### src/rtl/uart_rx_frame_check_if.sv
// Bit-strobe input and received-data output bundle between the RX sampler and the frame checker.
interface uart_rx_frame_check_if #(
   parameter int DATA_WIDTH = 8
);
   logic                  bit_valid;
   logic                  sampled_bit;
   logic                  data_valid;
   logic [DATA_WIDTH-1:0] P_DATA;

   modport master (
      output bit_valid,
      output sampled_bit,
      input  data_valid,
      input  P_DATA
   );

   modport slave (
      input  bit_valid,
      input  sampled_bit,
      output data_valid,
      output P_DATA
   );
endinterface

### src/rtl/uart_rx_frame_check.sv
// UART RX frame checker: validates start, data, optional parity and one/two stop bits,
// keeping sticky error flags, saturating error counters and a one-cycle good-frame pulse.
module uart_rx_frame_check #(
   parameter int DATA_WIDTH = 8,
   parameter int CNT_WIDTH  = 8
) (
   input  logic                 clk,
   input  logic                 RST,
   input  logic                 chk_en,
   input  logic                 par_en,
   input  logic                 par_typ,
   input  logic                 stop_sel,
   input  logic                 rst_check,
   input  logic                 clr_cnt,
   uart_rx_frame_check_if.slave rx,
   output logic                 busy,
   output logic                 strt_glitch,
   output logic                 par_err,
   output logic                 stp_err,
   output logic [CNT_WIDTH-1:0] glitch_cnt,
   output logic [CNT_WIDTH-1:0] par_err_cnt,
   output logic [CNT_WIDTH-1:0] stp_err_cnt
);

   localparam int BW = $clog2(DATA_WIDTH + 1);
   localparam logic [BW-1:0] LAST_BIT = BW'(DATA_WIDTH - 1);

   typedef enum logic [2:0] {
      IDLE,
      DATA,
      PARITY,
      STOP1,
      STOP2
   } state_t;

   state_t                state;
   logic [DATA_WIDTH-1:0] shift_reg;
   logic [DATA_WIDTH-1:0] p_data;
   logic [BW-1:0]         bit_cnt;
   logic                  par_acc;
   logic                  cfg_par_en;
   logic                  cfg_par_typ;
   logic                  cfg_stop_sel;
   logic                  frame_par_bad;
   logic                  frame_stp_bad;
   logic                  valid_q;
   logic                  stop_bad_now;

   // A same-edge clear leaves a counter at 1 rather than 0 when it also increments.
   function automatic logic [CNT_WIDTH-1:0] bump(input logic [CNT_WIDTH-1:0] v, input logic clr);
      if (clr)
         return CNT_WIDTH'(1);
      return (&v) ? v : v + 1'b1;
   endfunction

   assign stop_bad_now  = frame_stp_bad | ~rx.sampled_bit;
   assign busy          = (state != IDLE);
   assign rx.P_DATA     = p_data;
   assign rx.data_valid = valid_q;

   always_ff @(posedge clk) begin
      if (!RST) begin
         state         <= IDLE;
         shift_reg     <= '0;
         p_data        <= '0;
         bit_cnt       <= '0;
         par_acc       <= 1'b0;
         cfg_par_en    <= 1'b0;
         cfg_par_typ   <= 1'b0;
         cfg_stop_sel  <= 1'b0;
         frame_par_bad <= 1'b0;
         frame_stp_bad <= 1'b0;
         valid_q       <= 1'b0;
         strt_glitch   <= 1'b0;
         par_err       <= 1'b0;
         stp_err       <= 1'b0;
         glitch_cnt    <= '0;
         par_err_cnt   <= '0;
         stp_err_cnt   <= '0;
      end else begin
         valid_q <= 1'b0;
         if (rst_check) begin
            strt_glitch <= 1'b0;
            par_err     <= 1'b0;
            stp_err     <= 1'b0;
         end
         if (clr_cnt) begin
            glitch_cnt  <= '0;
            par_err_cnt <= '0;
            stp_err_cnt <= '0;
         end
         // Later assignments below let set events win over same-edge clears.
         if (!chk_en) begin
            state <= IDLE;
         end else if (rx.bit_valid) begin
            case (state)
               IDLE: begin
                  if (rx.sampled_bit) begin
                     strt_glitch <= 1'b1;
                     glitch_cnt  <= bump(glitch_cnt, clr_cnt);
                  end else begin
                     cfg_par_en    <= par_en;
                     cfg_par_typ   <= par_typ;
                     cfg_stop_sel  <= stop_sel;
                     bit_cnt       <= '0;
                     par_acc       <= 1'b0;
                     frame_par_bad <= 1'b0;
                     frame_stp_bad <= 1'b0;
                     state         <= DATA;
                  end
               end
               DATA: begin
                  shift_reg <= {rx.sampled_bit, shift_reg[DATA_WIDTH-1:1]};
                  par_acc   <= par_acc ^ rx.sampled_bit;
                  if (bit_cnt == LAST_BIT)
                     state <= cfg_par_en ? PARITY : STOP1;
                  else
                     bit_cnt <= bit_cnt + 1'b1;
               end
               PARITY: begin
                  if (rx.sampled_bit != (par_acc ^ cfg_par_typ)) begin
                     frame_par_bad <= 1'b1;
                     par_err       <= 1'b1;
                     par_err_cnt   <= bump(par_err_cnt, clr_cnt);
                  end
                  state <= STOP1;
               end
               STOP1, STOP2: begin
                  if (state == STOP1 && cfg_stop_sel) begin
                     if (!rx.sampled_bit)
                        frame_stp_bad <= 1'b1;
                     state <= STOP2;
                  end else begin
                     if (stop_bad_now) begin
                        stp_err     <= 1'b1;
                        stp_err_cnt <= bump(stp_err_cnt, clr_cnt);
                     end else if (!frame_par_bad) begin
                        p_data  <= shift_reg;
                        valid_q <= 1'b1;
                     end
                     state <= IDLE;
                  end
               end
               default: state <= IDLE;
            endcase
         end
      end
   end

endmodule

### src/flat_wrapper.sv
// flat-port wrapper written by rule: the top's interface ports become plain ports
module uart_rx_frame_check_flat 
#(
   parameter int DATA_WIDTH = 8,
   parameter int CNT_WIDTH  = 8
)
  (clk, RST, chk_en, par_en, par_typ, stop_sel, rst_check, clr_cnt, busy, strt_glitch, par_err, stp_err, glitch_cnt, par_err_cnt, stp_err_cnt, rx_bit_valid, rx_sampled_bit, rx_data_valid, rx_P_DATA);
  uart_rx_frame_check_if #(.DATA_WIDTH(DATA_WIDTH)) rx_i ();
  input  logic clk;
  input  logic RST;
  input  logic chk_en;
  input  logic par_en;
  input  logic par_typ;
  input  logic stop_sel;
  input  logic rst_check;
  input  logic clr_cnt;
  output logic busy;
  output logic strt_glitch;
  output logic par_err;
  output logic stp_err;
  output logic [CNT_WIDTH-1:0] glitch_cnt;
  output logic [CNT_WIDTH-1:0] par_err_cnt;
  output logic [CNT_WIDTH-1:0] stp_err_cnt;
  input wire logic [$bits(rx_i.bit_valid)-1:0] rx_bit_valid;
  input wire logic [$bits(rx_i.sampled_bit)-1:0] rx_sampled_bit;
  output wire logic [$bits(rx_i.data_valid)-1:0] rx_data_valid;
  output wire logic [$bits(rx_i.P_DATA)-1:0] rx_P_DATA;
  assign rx_i.bit_valid = rx_bit_valid;
  assign rx_i.sampled_bit = rx_sampled_bit;
  assign rx_data_valid = rx_i.data_valid;
  assign rx_P_DATA = rx_i.P_DATA;
  uart_rx_frame_check #(.DATA_WIDTH(DATA_WIDTH), .CNT_WIDTH(CNT_WIDTH)) u_core (.clk(clk), .RST(RST), .chk_en(chk_en), .par_en(par_en), .par_typ(par_typ), .stop_sel(stop_sel), .rst_check(rst_check), .clr_cnt(clr_cnt), .rx(rx_i), .busy(busy), .strt_glitch(strt_glitch), .par_err(par_err), .stp_err(stp_err), .glitch_cnt(glitch_cnt), .par_err_cnt(par_err_cnt), .stp_err_cnt(stp_err_cnt));
endmodule
### config.mk
export PLATFORM = ihp-sg13g2
export DESIGN_NAME = uart_rx_frame_check_flat
export DESIGN_NICKNAME = d
export VERILOG_FILES = /design/src/rtl/uart_rx_frame_check_if.sv /design/src/rtl/uart_rx_frame_check.sv /design/src/flat_wrapper.sv
export SDC_FILE = /design/constraint.sdc
export NUM_CORES = 1
export LEC_CHECK = 0
export BUFFER_PORTS_ARGS = -buffer_cell sg13g2_buf_4
export CAP_MARGIN = 40
export CORE_MARGIN = 20
export CORE_UTILIZATION = 35
export DETAILED_ROUTE_END_ITERATION = 7
export PLACE_DENSITY = 0.51
export SLEW_MARGIN = 25
export SYNTH_ARGS = -nofsm -noshare
export SYNTH_HDL_FRONTEND = slang
export SYNTH_SLANG_ARGS = --single-unit
export TNS_END_PERCENT = 1
### constraint.sdc
create_clock -name clk -period 1.5 [get_ports clk]
set_input_delay 0.3 -clock clk [delete_from_list [all_inputs] [get_ports clk]]
set_output_delay 0.3 -clock clk [all_outputs]
set_load 0.01 [all_outputs]
### Yosys cells after proc, flatten, opt, wreduce, memory -nomap -nowiden

Index checks and enable logic that the tools add are counted.

| storage, ports and cells | value |
|---|---|
| memory bits (writable) | 0 |
| input port bits | 10 |
| word-level logic and storage cells | 139 |
| memory bits (read-only) | 0 |
| latch bits | 0 |
| memories | 0 |
| register bits | 57 |

| cells by class | value |
|---|---|
| multiply operators | 0 |
| shift operators | 0 |
| $add $sub $neg | 4 |
| $lt $le $gt $ge | 0 |
| reduce and logical (&&, ||, !) cells | 20 |
| bitwise logic cells | 11 |
| mux-type cells | 72 |
| equal/unequal tests | 15 |
| divide/modulo/power cells | 0 |

Operators with widths:

| cell | count |
|---|---|
| 8-bit two-way mux | 23 |
| 1-bit two-way mux | 39 |
| 8-bit by 1-bit adder with 8-bit output, second input constant | 3 |
| 8-bit AND reduction | 3 |
| 3-bit case mux with 4 select lines | 1 |
| 6-bit AND reduction | 2 |
| 5-bit AND reduction | 2 |
| 3-bit two-way mux | 3 |
| 4-bit two-way mux | 2 |
| 1-bit NOT | 8 |
| 4-bit case mux with 2 select lines | 1 |
| 4-bit AND reduction | 2 |
| 7-bit != test, second input constant | 1 |
| 3-bit by 2-bit equality test with 1-bit output, second input constant | 2 |
| 2-bit by 1-bit != test with 1-bit output, second input constant | 3 |
| 2-bit != test, second input constant | 3 |
| 6-bit by 5-bit != test with 1-bit output, second input constant | 1 |
| 6-bit != test, second input constant | 1 |
| 1-bit case mux with 2 select lines | 3 |
| 3-bit AND reduction | 2 |
| 2-bit nonzero test | 3 |
| 6-bit OR reduction | 1 |
| 4-bit by 1-bit adder with 4-bit output, second input constant | 1 |
| 4-bit by 3-bit equality test with 1-bit output, second input constant | 1 |
| other kinds (10) | 11 |

### Longest topological paths before layout

Gate-level depths: netlist of the first run.

| logic depth | value |
|---|---|
| depth after elaboration | 14 |
| mapped depth | 7 |
| mapped depth without buffers | 4 |

### Least setup slack after synthesis of the first run

OpenSTA, ideal clock, no wires.

| timing | value |
|---|---|
| kind | input port to flip-flop |
| start point | input rx_bit_valid |
| end point | register u_core.stp_err_cnt[6] |
| data arrival time | 1.005 ns |
| setup slack | 0.357 ns |
| stages | 5 |
| data required time | 1.362 ns |
| library setup time | 0.138 ns |
| path through | and2_2 -> buf_8 -> nand4_1 -> or4_1 -> a221oi_1 |

| between the ends | value |
|---|---|
| longest elaborated chain between the ends | 2 |
| elaborated cells on any way between the ends | 3 |

Ends and longest elaborated chain:

| item | RTL line | text |
|---|---|---|
| start, declared | flat_wrapper.sv:24 | `input wire logic [$bits(rx_i.bit_valid)-1:0] rx_bit_valid;` |
| 8-bit two-way mux | uart_rx_frame_check.sv:95 | `end else if (rx.bit_valid) begin` |
| 8-bit two-way mux | uart_rx_frame_check.sv:93 | `if (!chk_en) begin` |
| end signal, assigned | uart_rx_frame_check.sv:136 | `stp_err_cnt <= bump(stp_err_cnt, clr_cnt);` |
| end, declared | uart_rx_frame_check.sv:22 | `output logic [CNT_WIDTH-1:0] stp_err_cnt` |

Parallel ways exist; a longest one is shown, timed or not.
A chain may end at the register's enable or synchronous reset.

### Worst setup path in the final report of the first run

| timing | value |
|---|---|
| start point | register u_core.state[1] |
| end point | register u_core.par_err_cnt[1] |

| between the ends | value |
|---|---|
| longest elaborated chain between the ends | 4 |
| elaborated cells on any way between the ends | 5 |

Ends and longest elaborated chain:

| item | RTL line | text |
|---|---|---|
| start, declared | uart_rx_frame_check.sv:36 | `state_t state;` |
| start signal, assigned | uart_rx_frame_check.sv:116 | `state <= cfg_par_en ? PARITY : STOP1;` |
| 3-bit by 2-bit equality test with 1-bit output (*) | - |  |
| 8-bit two-way mux | uart_rx_frame_check.sv:96 | `case (state)` |
| 8-bit two-way mux | uart_rx_frame_check.sv:95 |  |
| 8-bit two-way mux | uart_rx_frame_check.sv:93 |  |
| end signal, assigned | uart_rx_frame_check.sv:124 | `par_err_cnt <= bump(par_err_cnt, clr_cnt);` |
| end, declared | uart_rx_frame_check.sv:21 | `output logic [CNT_WIDTH-1:0] par_err_cnt,` |

Every way passes the cells marked *; elsewhere a longest branch is shown, timed or not.

==> reports/summary.txt, run 1 <==
number of port buffers - 46
GPL Wtd Cong - 0.493
Hold Path Depth - 3
Root Buffer - buf_4
Yosys reg bits - 57
class of the worst hold path - in2reg
vias per inst - 5.61
actual slew at the worst max-slew pin - 0.333 ns
Layout Skew - 0.00397 ns
Tap Count - 0
pins over their fanout limit - 1
Die Span Y - 167 um
Leak - 541 nW
RSZ-0062 raised after global routing - false
ys flop type - dfrbpq_1
CP max-delay cell - dfrbpq_1
outcome - finished with violations
DIE AREA - 27,900 um^2
Worst Setup End Kind - flip-flop
DP Worst Slack - 0.148 ns
# placed instances - 467
H-tree Lvls - 4
Longest Clk Path Bufs - 2
PostCTS Resize Cnt - 0
vias in the first global route - 2,866
clock latency at the later pin of the worst-skew pair - 0.33 ns
number of CTS-inserted buffers - 17
Tmin final - 1.24 ns
final net count - 496
worst setup margin - 0.264 ns
final worst-path cycle share - 82.4%
crit path max fanout - 8
reg2reg start - u_core.state[1]
Power Dens Cells - 482 nW/um^2
worst-path cell chain - buf_1, nand2b_1, or2_1, nor4_1, mux2_1
FILL cells - 933
Hold Violations, Final - 0
Overall Global Routing Usage - 5.54%
Final Non-Filler Cells - 491
total core area - 15,300 um^2
layout cell share with drive strength beyond 1 - 14.1%
critical path arrival - 1.45 ns
Unique masters post-synth - 32
sequential-to-total area share from yosys stat - 49.4%
Initial Util - 36.9%
startpoint types - flip-flop
initial detailed-routing violation count - 167
slew margin rel. - 86.7%
Avg Cell Area, Syn - 15.9 um^2
reg2reg setup slack - 0.26 ns
Max VDD drop - 6.34 mV
hold endpoint - u_core.cfg_par_en
Syn Inst Count - 355
Worst Path Class, Setup - reg2reg
detailed placement HPWL - 8610 um
failing checks - fanout limit
CTS tree - built
FF-to-FF End - u_core.par_err_cnt[1]
Routed WL - 10,900 um
worst path bufs/invs - 1
Syn-to-layout area delta - 27.0%
# clock sinks - 57
drt wl/cell - 22.2 um
final slew viol count - 0
clock slew at reported path FFs - 0.03 ns
post-route cell area - 7190 um^2
Ant. Diodes - 0
Post-route DRC - 0
final setup violation count - 0
Post-Syn Area - 5660 um^2
Worst path top cell family by delay - simple AND/OR/NAND/NOR gates
post-route ant nets - 0
first-pass GRT wire length - 17,800 um
Area after DPL - 6760 um^2
vias - 2,754
DRT Pass-1 Iters - 4
cell depth of the worst flop-to-flop path - 5
Rows - 32
CP required - 1.71 ns
hold_buf cts - 0
initial antenna violation count - 0
max incr delay on CP - 0.20 ns
TNS Setup - 0 ns
Yosys warnings - 1
grt ovf - 0
hold path startpoint - par_en
max_cap viols - 0
DIE WIDTH - 167 um
setup bufs post-CTS - 0
largest net degree at the start of global routing - 17
Max Clk Rate - 0.809 GHz
io pins - 47
[layout by cell type, fill, tap and decap left out, types with 13 or more instances in the layout]
cell       n
dfrbpq_1  57
tiehi     57
buf_4     47
inv_1     42
nor2_1    32
a21oi_1   31
nand2_1   25
buf_1     23
nor3_1    18
o21ai_1   17
nand3_1   16
buf_8     16
or4_1     13
[synthesized netlist by cell type, types with 3 or more instances]
master	n	area, um^2
dfrbpq_1	57	2790
inv_1	35	191
nor2_1	32	232
a21oi_1	31	281
nand2_1	25	181
nor3_1	18	163
o21ai_1	17	154
nand3_1	16	145
or4_1	13	189
a221oi_1	11	160
nand2b_1	11	99.8
and2_1	10	90.7
mux2_1	10	181
and3_1	8	102
buf_1	6	43.5
nand4_1	6	65.3
buf_2	5	45.4
nor4_1	5	54.4
or2_1	5	45.4
or3_1	5	63.5
a22oi_1	4	43.4
and4_1	4	58.1
buf_4	4	58.1
nand3b_1	4	50.8
nor2b_1	4	36.3
xnor2_1	3	43.5
[tightest hold or removal path, stage by stage]
cell,delay (ns)
buf_4,0.06
nand2_1,0.03
a21oi_1,0.05
[kinds of logic after synthesis]
| family | after synthesis | share of synthesized area, % |
|---|---|---|
| xor+xnor | 3 | 0.770 |
| flops | 57 | 49.4 |
| buf+inv | 51 | 6.38 |
| simple gates | 169 | 28.6 |
| other cells | 1 | 0.128 |
| mux | 10 | 3.21 |
| compound gates | 64 | 11.5 |
[final cells by class]
| cell class | count | area [um^2] | share of cell area (%) |
|---|---|---|---|
| clock buffer | 17 | 392 | 5.45 |
| timing repair buffer | 72 | 862 | 12.0 |
| inverter | 35 | 191 | 2.65 |
| clock inverter | 7 | 38.1 | 0.530 |
| tie | 57 | 414 | 5.76 |
| sequential | 57 | 2790 | 38.9 |
| multi-input combinational | 246 | 2500 | 34.7 |
[power by group]
part | internal (mW) | switching (mW) | total (mW)
sequential | 2.07 | 0.00395 | 2.07
clock | 0.816 | 0.461 | 1.28
combinational | 0.0378 | 0.0784 | 0.116
[how the worst max path moves through the flow]
stage / slack [ns] / depth (start not counted) / start / endpoint
floorplan: 0.36 / 5 / rx_bit_valid / u_core.stp_err_cnt[6]
global placement: 0.15 / 5 / rx_bit_valid / u_core.stp_err_cnt[6]
detailed placement: 0.15 / 5 / rx_bit_valid / u_core.stp_err_cnt[6]
CTS: 0.27 / 6 / u_core.state[0] / u_core.rx.P_DATA[6]
global route: 0.15 / 5 / u_core.par_acc / u_core.par_err_cnt[6]
finish: 0.26 / 5 / u_core.state[1] / u_core.par_err_cnt[1]
[per-stage QoR]
stage	util, %	hold slack, ns	power, mW
6_report	46.9	0.142	3.46
5_1_grt	46.9	0.116	3.58
4_1_cts	46.9	0.127	3.50
3_5_place_dp	44.1	0.273	2.21
3_3_place_gp	44.1	0.275	2.21
2_1_floorplan	-	0.254	2.16
[metal layers]
metal   share of wire [%]  global-route usage [%]  routed length [um]
Metal2                 52                    13.4                5710
Metal3                 45                    9.09                4910
Metal4                2.7                   0.160                 298
Metal5              0.027                       0                   3
Note: power is estimated with default switching activity, not from simulation.
==> inputs of run 2 (changes only) <==
Settings changed: PLACE_DENSITY 0.51 to 0.53.
Clock period 1.5 ns to 1 ns, I/O delays scaled along.
==> reports/summary.txt, run 2 (same netlist as run 1, synthesis figures left out) <==
reg2reg setup slack - -0.05 ns (-0.31 ns)
DRT Pass-1 Iters - 4 (unchanged)
Layout Skew - 0.00500 ns (+0.00103 ns)
DIE AREA - 27,900 um^2 (unchanged)
cell depth of the worst flop-to-flop path - 5 (unchanged)
actual slew at the worst max-slew pin - 0.206 ns (-0.127 ns)
vias per inst - 5.32 (-5.2%)
Max Clk Rate - 0.934 GHz
Worst Setup SP - u_core.state[1]
pins over their fanout limit - 1 (unchanged)
number of port buffers - 46 (unchanged)
hold_buf cts - 0 (unchanged)
Post-route DRC - 0 (unchanged)
post-route cell area - 8020 um^2 (+12%)
clock latency at the later pin of the worst-skew pair - 0.33 ns (about the same)
worst-path cell chain - nor2_2, buf_2, nand2b_1, buf_4
Root Buffer - buf_4
Syn-to-layout area delta - 41.8%
final slew viol count - 0 (unchanged)
H-tree Lvls - 4 (unchanged)
class of the worst hold path - in2reg
max_cap viols - 0 (unchanged)
DIE WIDTH - 167 um (unchanged)
GPL Wtd Cong - 0.492 (-0.20%)
Leak - 499 nW (-7.8%)
detailed placement HPWL - 9260 um (+7.6%)
largest net degree at the start of global routing - 17 (unchanged)
Worst Setup End Kind - output port
outcome - finished with violations
CP max-delay cell - dfrbpq_2
Hold Violations, Final - 0 (unchanged)
Worst path top cell family by delay - flip-flops
Worst Path Class, Setup - reg2out
max incr delay on CP - 0.20 ns (about the same)
DP Worst Slack - -0.159 ns (-0.307 ns)
initial antenna violation count - 0 (unchanged)
total power - 5.39 mW (+56%)
final worst-path cycle share - 107%
CTS tree - built
Worst Setup EP - busy
hold slack - 0.0372 ns (-0.105 ns)
slew margin rel. - 91.8% (+5.1 points)
layout cell share with drive strength beyond 1 - 22.4% (+8.3 points)
total core area - 15,300 um^2 (unchanged)
Max VDD drop - 12.2 mV (+93%)
Crit path depth - 4 (-1)
RSZ-0062 raised after global routing - true
drt wl/cell - 21.1 um (-4.9%)
clock slew at reported path FFs - 0.03 ns (about the same)
Power Dens Cells - 672 nW/um^2 (+39%)
worst setup margin - -0.0705 ns (-0.334 ns)
TNS Setup - -0.518 ns (-0.518 ns)
Routed WL - 12,000 um (+9.8%)
vias in the first global route - 3,074 (+7.3%)
vias - 3,016 (+9.5%)
final setup violation count - 16 (+16)
# clock sinks - 57 (unchanged)
first-pass GRT wire length - 19,000 um (+7.2%)
hold path startpoint - par_en
reg2reg start - u_core.par_acc
critical path arrival - 0.87 ns (-0.58 ns)
Tmin final - 1.07 ns
Die Span Y - 167 um (unchanged)
io pins - 47 (unchanged)
DR WL Metal4 - 183 um (-39%)
Overall Global Routing Usage - 5.94% (+0.40 points)
Area after DPL - 7330 um^2 (+8.5%)
most frequent cells in the layout - buf_1, tiehi, buf_4
FF-to-FF End - u_core.par_err_cnt[6]
number of CTS-inserted buffers - 17 (unchanged)
Longest Clk Path Bufs - 2 (unchanged)
Rows - 32 (unchanged)
FILL cells - 913 (-2.1%)
crit path max fanout - 5 (-3)
final net count - 564 (+14%)
Ant. Diodes - 0 (unchanged)
Initial Util - 36.9% (unchanged)
post-route ant nets - 0 (unchanged)
worst path bufs/invs - 2 (+1)
CP required - 0.80 ns (-0.91 ns)
startpoint types - flip-flop
Metal3 routed WL - 5370 um (+9.3%)
initial detailed-routing violation count - 96 (-43%)
failing checks - fanout limit, setup timing
Tap Count - 0 (unchanged)
leading cell type in the layout, fill and taps excluded - buf_1
wire length on Metal2 - 6430 um (+13%)
grt ovf - 0 (unchanged)
==> run 2: cell count changes in the layout (fill, tap and decap cells not counted), moves of 2 or more <==
cell,change
buf_4,+6
dfrbpq_2,+8
nor3_1,-5
buf_1,+44
dfrbpq_1,-8
buf_8,+5
nor4_1,-2
nor2_1,-4
a21oi_1,-5
nor2_2,+4
buf_2,+21
nor3_2,+5
a21oi_2,+5
nor4_2,+2
==> run 2: how the worst min path moves through the flow <==
stage	to	cells after the start
after floorplan	u_core.bit_cnt[3]	2
after global placement	u_core.bit_cnt[3]	2
after detailed placement	u_core.bit_cnt[3]	2
after CTS	u_core.cfg_par_en	3
after global routing	u_core.cfg_stop_sel	3
final	u_core.cfg_par_en	3
==> run 2: area by class of cell <==
| class | instances | area [um^2] | share of cell area [%] |
|---|---|---|---|
| multi-input cells | 246 | 2600 | 32.4 |
| inverters | 35 | 191 | 2.38 |
| clock buffers | 25 | 450 | 5.61 |
| clock inverters | 7 | 38.1 | 0.475 |
| flip-flops and latches | 57 | 2810 | 35.0 |
| repair buffers | 140 | 1520 | 18.9 |
| tie cells | 57 | 414 | 5.16 |
==> run 2: metal layers <==
metal | track usage (%) | share of wire [%]
Metal2 | 14.9 | 54
Metal3 | 9.46 | 45
Metal4 | 0 | 1.5
Metal5 | 0 | 0.042
==> run 2: where the power goes <==
part | internal [mW] | switching, mW
logic | 0.0877 | 0.135
clock network | 1.31 | 0.749
registers | 3.10 | 0.00399
==> run 2: worst min-delay path: cells and delay by family <==
kind                   cells  cell delay [ns]
buffers and inverters      1             0.06
AND/OR/NAND/NOR            1             0.03
AO/OA/AOI/OAI              1             0.05
==> run 2: stage by stage <==
| stage | cells | util, % |
|---|---|---|
| 6_report | 567 | 52.3 |
| 5_1_grt | 567 | 52.3 |
| 4_1_cts | 565 | 51.3 |
| 3_5_place_dp | 531 | 47.8 |
| 3_3_place_gp | 531 | 47.8 |
| 2_1_floorplan | 411 | - |
==> run 2: repair_timing <==
item	CTS	global route
resized for setup	11	29
pin swaps	12	24
setup buffers	2	2
endpoints found under the setup margin	39	57
gates cloned	0	0
==> inputs of run 3 (changes only) <==
--- a/config.mk
+++ b/config.mk
@@ -7,2 +7,3 @@
 export LEC_CHECK = 0
+export ABC_AREA = 0
 export BUFFER_PORTS_ARGS = -buffer_cell sg13g2_buf_4
--- a/constraint.sdc
+++ b/constraint.sdc
@@ -3,2 +3,2 @@
 set_output_delay 0.2 -clock clk [all_outputs]
-set_load 0.01 [all_outputs]
+set_load 0.02 [all_outputs]
==> reports/summary.txt, run 3 (same netlist as run 1, synthesis figures left out) <==
outcome - finished with violations
failing checks - fanout limit, setup timing
GPL Wtd Cong - 0.487 (-1.0%)
actual slew at the worst max-slew pin - 0.269 ns (+0.0634 ns)
post-route cell area - 8110 um^2 (+1.1%)
cell depth of the worst flop-to-flop path - 7 (+2)
final setup violation count - 33 (+17)
reg2reg setup slack - -0.09 ns (-0.04 ns)
Psw - 867 uW (-2.3%)
largest net degree at the start of global routing - 17 (unchanged)
Hold Violations, Final - 0 (unchanged)
vias per inst - 5.11 (-3.9%)
DP Worst Slack - -0.182 ns (-0.0230 ns)
Die Span Y - 167 um (unchanged)
Metal3 routed WL - 5120 um (-4.7%)
Sw Ratio - 16.1% (-0.36 points)
leading cell type in the layout, fill and taps excluded - buf_1
Routed WL - 11,800 um (-1.9%)
hold_buf cts - 0 (unchanged)
Initial Util - 36.9% (unchanged)
final net count - 571 (+1.2%)
vias in the first global route - 3,045 (-0.94%)
initial antenna violation count - 0 (unchanged)
io pins - 47 (unchanged)
combinational share of power - 4.4% (+0.3 points)
final worst-path cycle share - 109% (+1.8 points)
register share of total power - 57.7% (about the same)
detailed placement HPWL - 9140 um (-1.3%)
H-tree Lvls - 4 (unchanged)
crit path max fanout - 8 (+3)
vias - 2,935 (-2.7%)
cell mode on critical path - buf_8
Max Clk Rate - 0.919 GHz (-1.6%)
number of CTS-inserted buffers - 17 (unchanged)
# clock sinks - 57 (unchanged)
Leak - 490 nW (-1.8%)
Syn-to-layout area delta - 43.3%
TNS Setup - -1.41 ns (-0.887 ns)
Power Dens Cells - 664 nW/um^2 (-1.2%)
Root Buffer - buf_4
total core area - 15,300 um^2 (unchanged)
post-route ant nets - 0 (unchanged)
clock slew at reported path FFs - 0.03 ns (about the same)
Tap Count - 0 (unchanged)
layout cell share with drive strength beyond 1 - 22.5% (+0.075 points)
CP max-delay cell - dfrbpq_2
most frequent cells in the layout - buf_1, tiehi, buf_4
startpoint types - flip-flop
max incr delay on CP - 0.21 ns (about the same)
RSZ-0062 raised after global routing - true
Longest Clk Path Bufs - 2 (unchanged)
clock share of power - 37.9% (-0.4 points)
DRT Pass-1 Iters - 4 (unchanged)
critical path arrival - 1.28 ns (+0.41 ns)
first-pass GRT wire length - 18,700 um (-1.5%)
clock latency at the later pin of the worst-skew pair - 0.33 ns (about the same)
initial detailed-routing violation count - 128 (+33%)
Worst Path Class, Setup - reg2reg
slew margin rel. - 89.3% (-2.5 points)
Ant. Diodes - 0 (unchanged)
Tmin final - 1.09 ns (+0.0175 ns)
Rows - 32 (unchanged)
grt ovf - 0 (unchanged)
Internal Power - 4.51 mW (+0.28%)
wire length on Metal2 - 6600 um (+2.6%)
worst setup margin - -0.0881 ns (-0.0175 ns)
final slew viol count - 0 (unchanged)
DIE AREA - 27,900 um^2 (unchanged)
CP required - 1.19 ns (+0.39 ns)
Worst Setup End Kind - flip-flop
DR WL Metal4 - 48 um (-74%)
drt wl/cell - 20.5 um (-3.1%)
number of port buffers - 46 (unchanged)
max_cap viols - 0 (unchanged)
FILL cells - 917 (+0.44%)
fin util - 52.9% (+0.57 points)
Overall Global Routing Usage - 5.84% (-0.098 points)
pins over their fanout limit - 1 (unchanged)
DIE WIDTH - 167 um (unchanged)
Area after DPL - 7400 um^2 (+1.0%)
Max VDD drop - 8.87 mV (-27%)
CTS tree - built
Hold Path Depth - 3 (unchanged)
class of the worst hold path - in2reg
worst-path cell chain - buf_1, and2_1, a22oi_1, buf_8, buf_8, or3_1, a221oi_1
Layout Skew - 0.00560 ns (+0.000598 ns)
Post-route DRC - 0 (unchanged)
==> run 3: area by class of cell <==
class	instances	area, um^2	area share [%]
inverters	35	192	2.37
clock buffers	25	450	5.55
tie cells	57	414	5.10
flip-flops and latches	57	2810	34.6
multi-input cells	246	2590	32.0
clock inverters	7	38.1	0.470
repair buffers	147	1610	19.9
==> run 3: per-stage QoR <==
stage	hold slack [ns]	instances	total power [mW]
2_1_floorplan	0.254	411	3.25
3_3_place_gp	0.270	536	3.35
3_5_place_dp	0.272	536	3.35
4_1_cts	0.0261	571	5.42
5_1_grt	0.0182	574	5.57
6_report	0.0364	574	5.38
==> run 3: what timing repair did <==
item | CTS | global route
setup buffers | 3 | 3
gates resized for setup | 7 | 27
endpoints found under the setup margin | 43 | 61
pin swaps | 19 | 21
==> run 3: routing by layer <==
| metal | global-route usage, % | share of wire, % | vias up |
|---|---|---|---|
| Metal5 | 0 | 0 | - |
| Metal4 | 0 | 0.41 | 0 |
| Metal3 | 9.29 | 43 | 14 |
| Metal2 | 14.7 | 56 | 1259 |
| Metal1 | - | - | 1662 |
==> run 3: final timing paths <==
kind,start,endpoint
setup / recovery,u_core.state[1],u_core.stp_err_cnt[1]
hold / removal,stop_sel,u_core.cfg_stop_sel
setup reg to reg,u_core.state[1],u_core.stp_err_cnt[1]
hold reg to reg,u_core.bit_cnt[3],u_core.bit_cnt[3]
==> run 3: power by group through the flow <==
stage | sequential [mW] | combinational, mW | clock (mW)
final | 3.10 | 0.238 | 2.04
after global routing | 3.10 | 0.267 | 2.21
after CTS | 3.10 | 0.225 | 2.09
after detailed placement | 3.13 | 0.220 | 0
after global placement | 3.13 | 0.219 | 0
after floorplan | 3.14 | 0.113 | 0
==> run 3: worst max-delay path, delay by kind of cell (launching register included) <==
kind	cells	cell delay, ns
simple gates	2	0.24
compound gates	2	0.22
buf+inv	3	0.28
flops	1	0.21
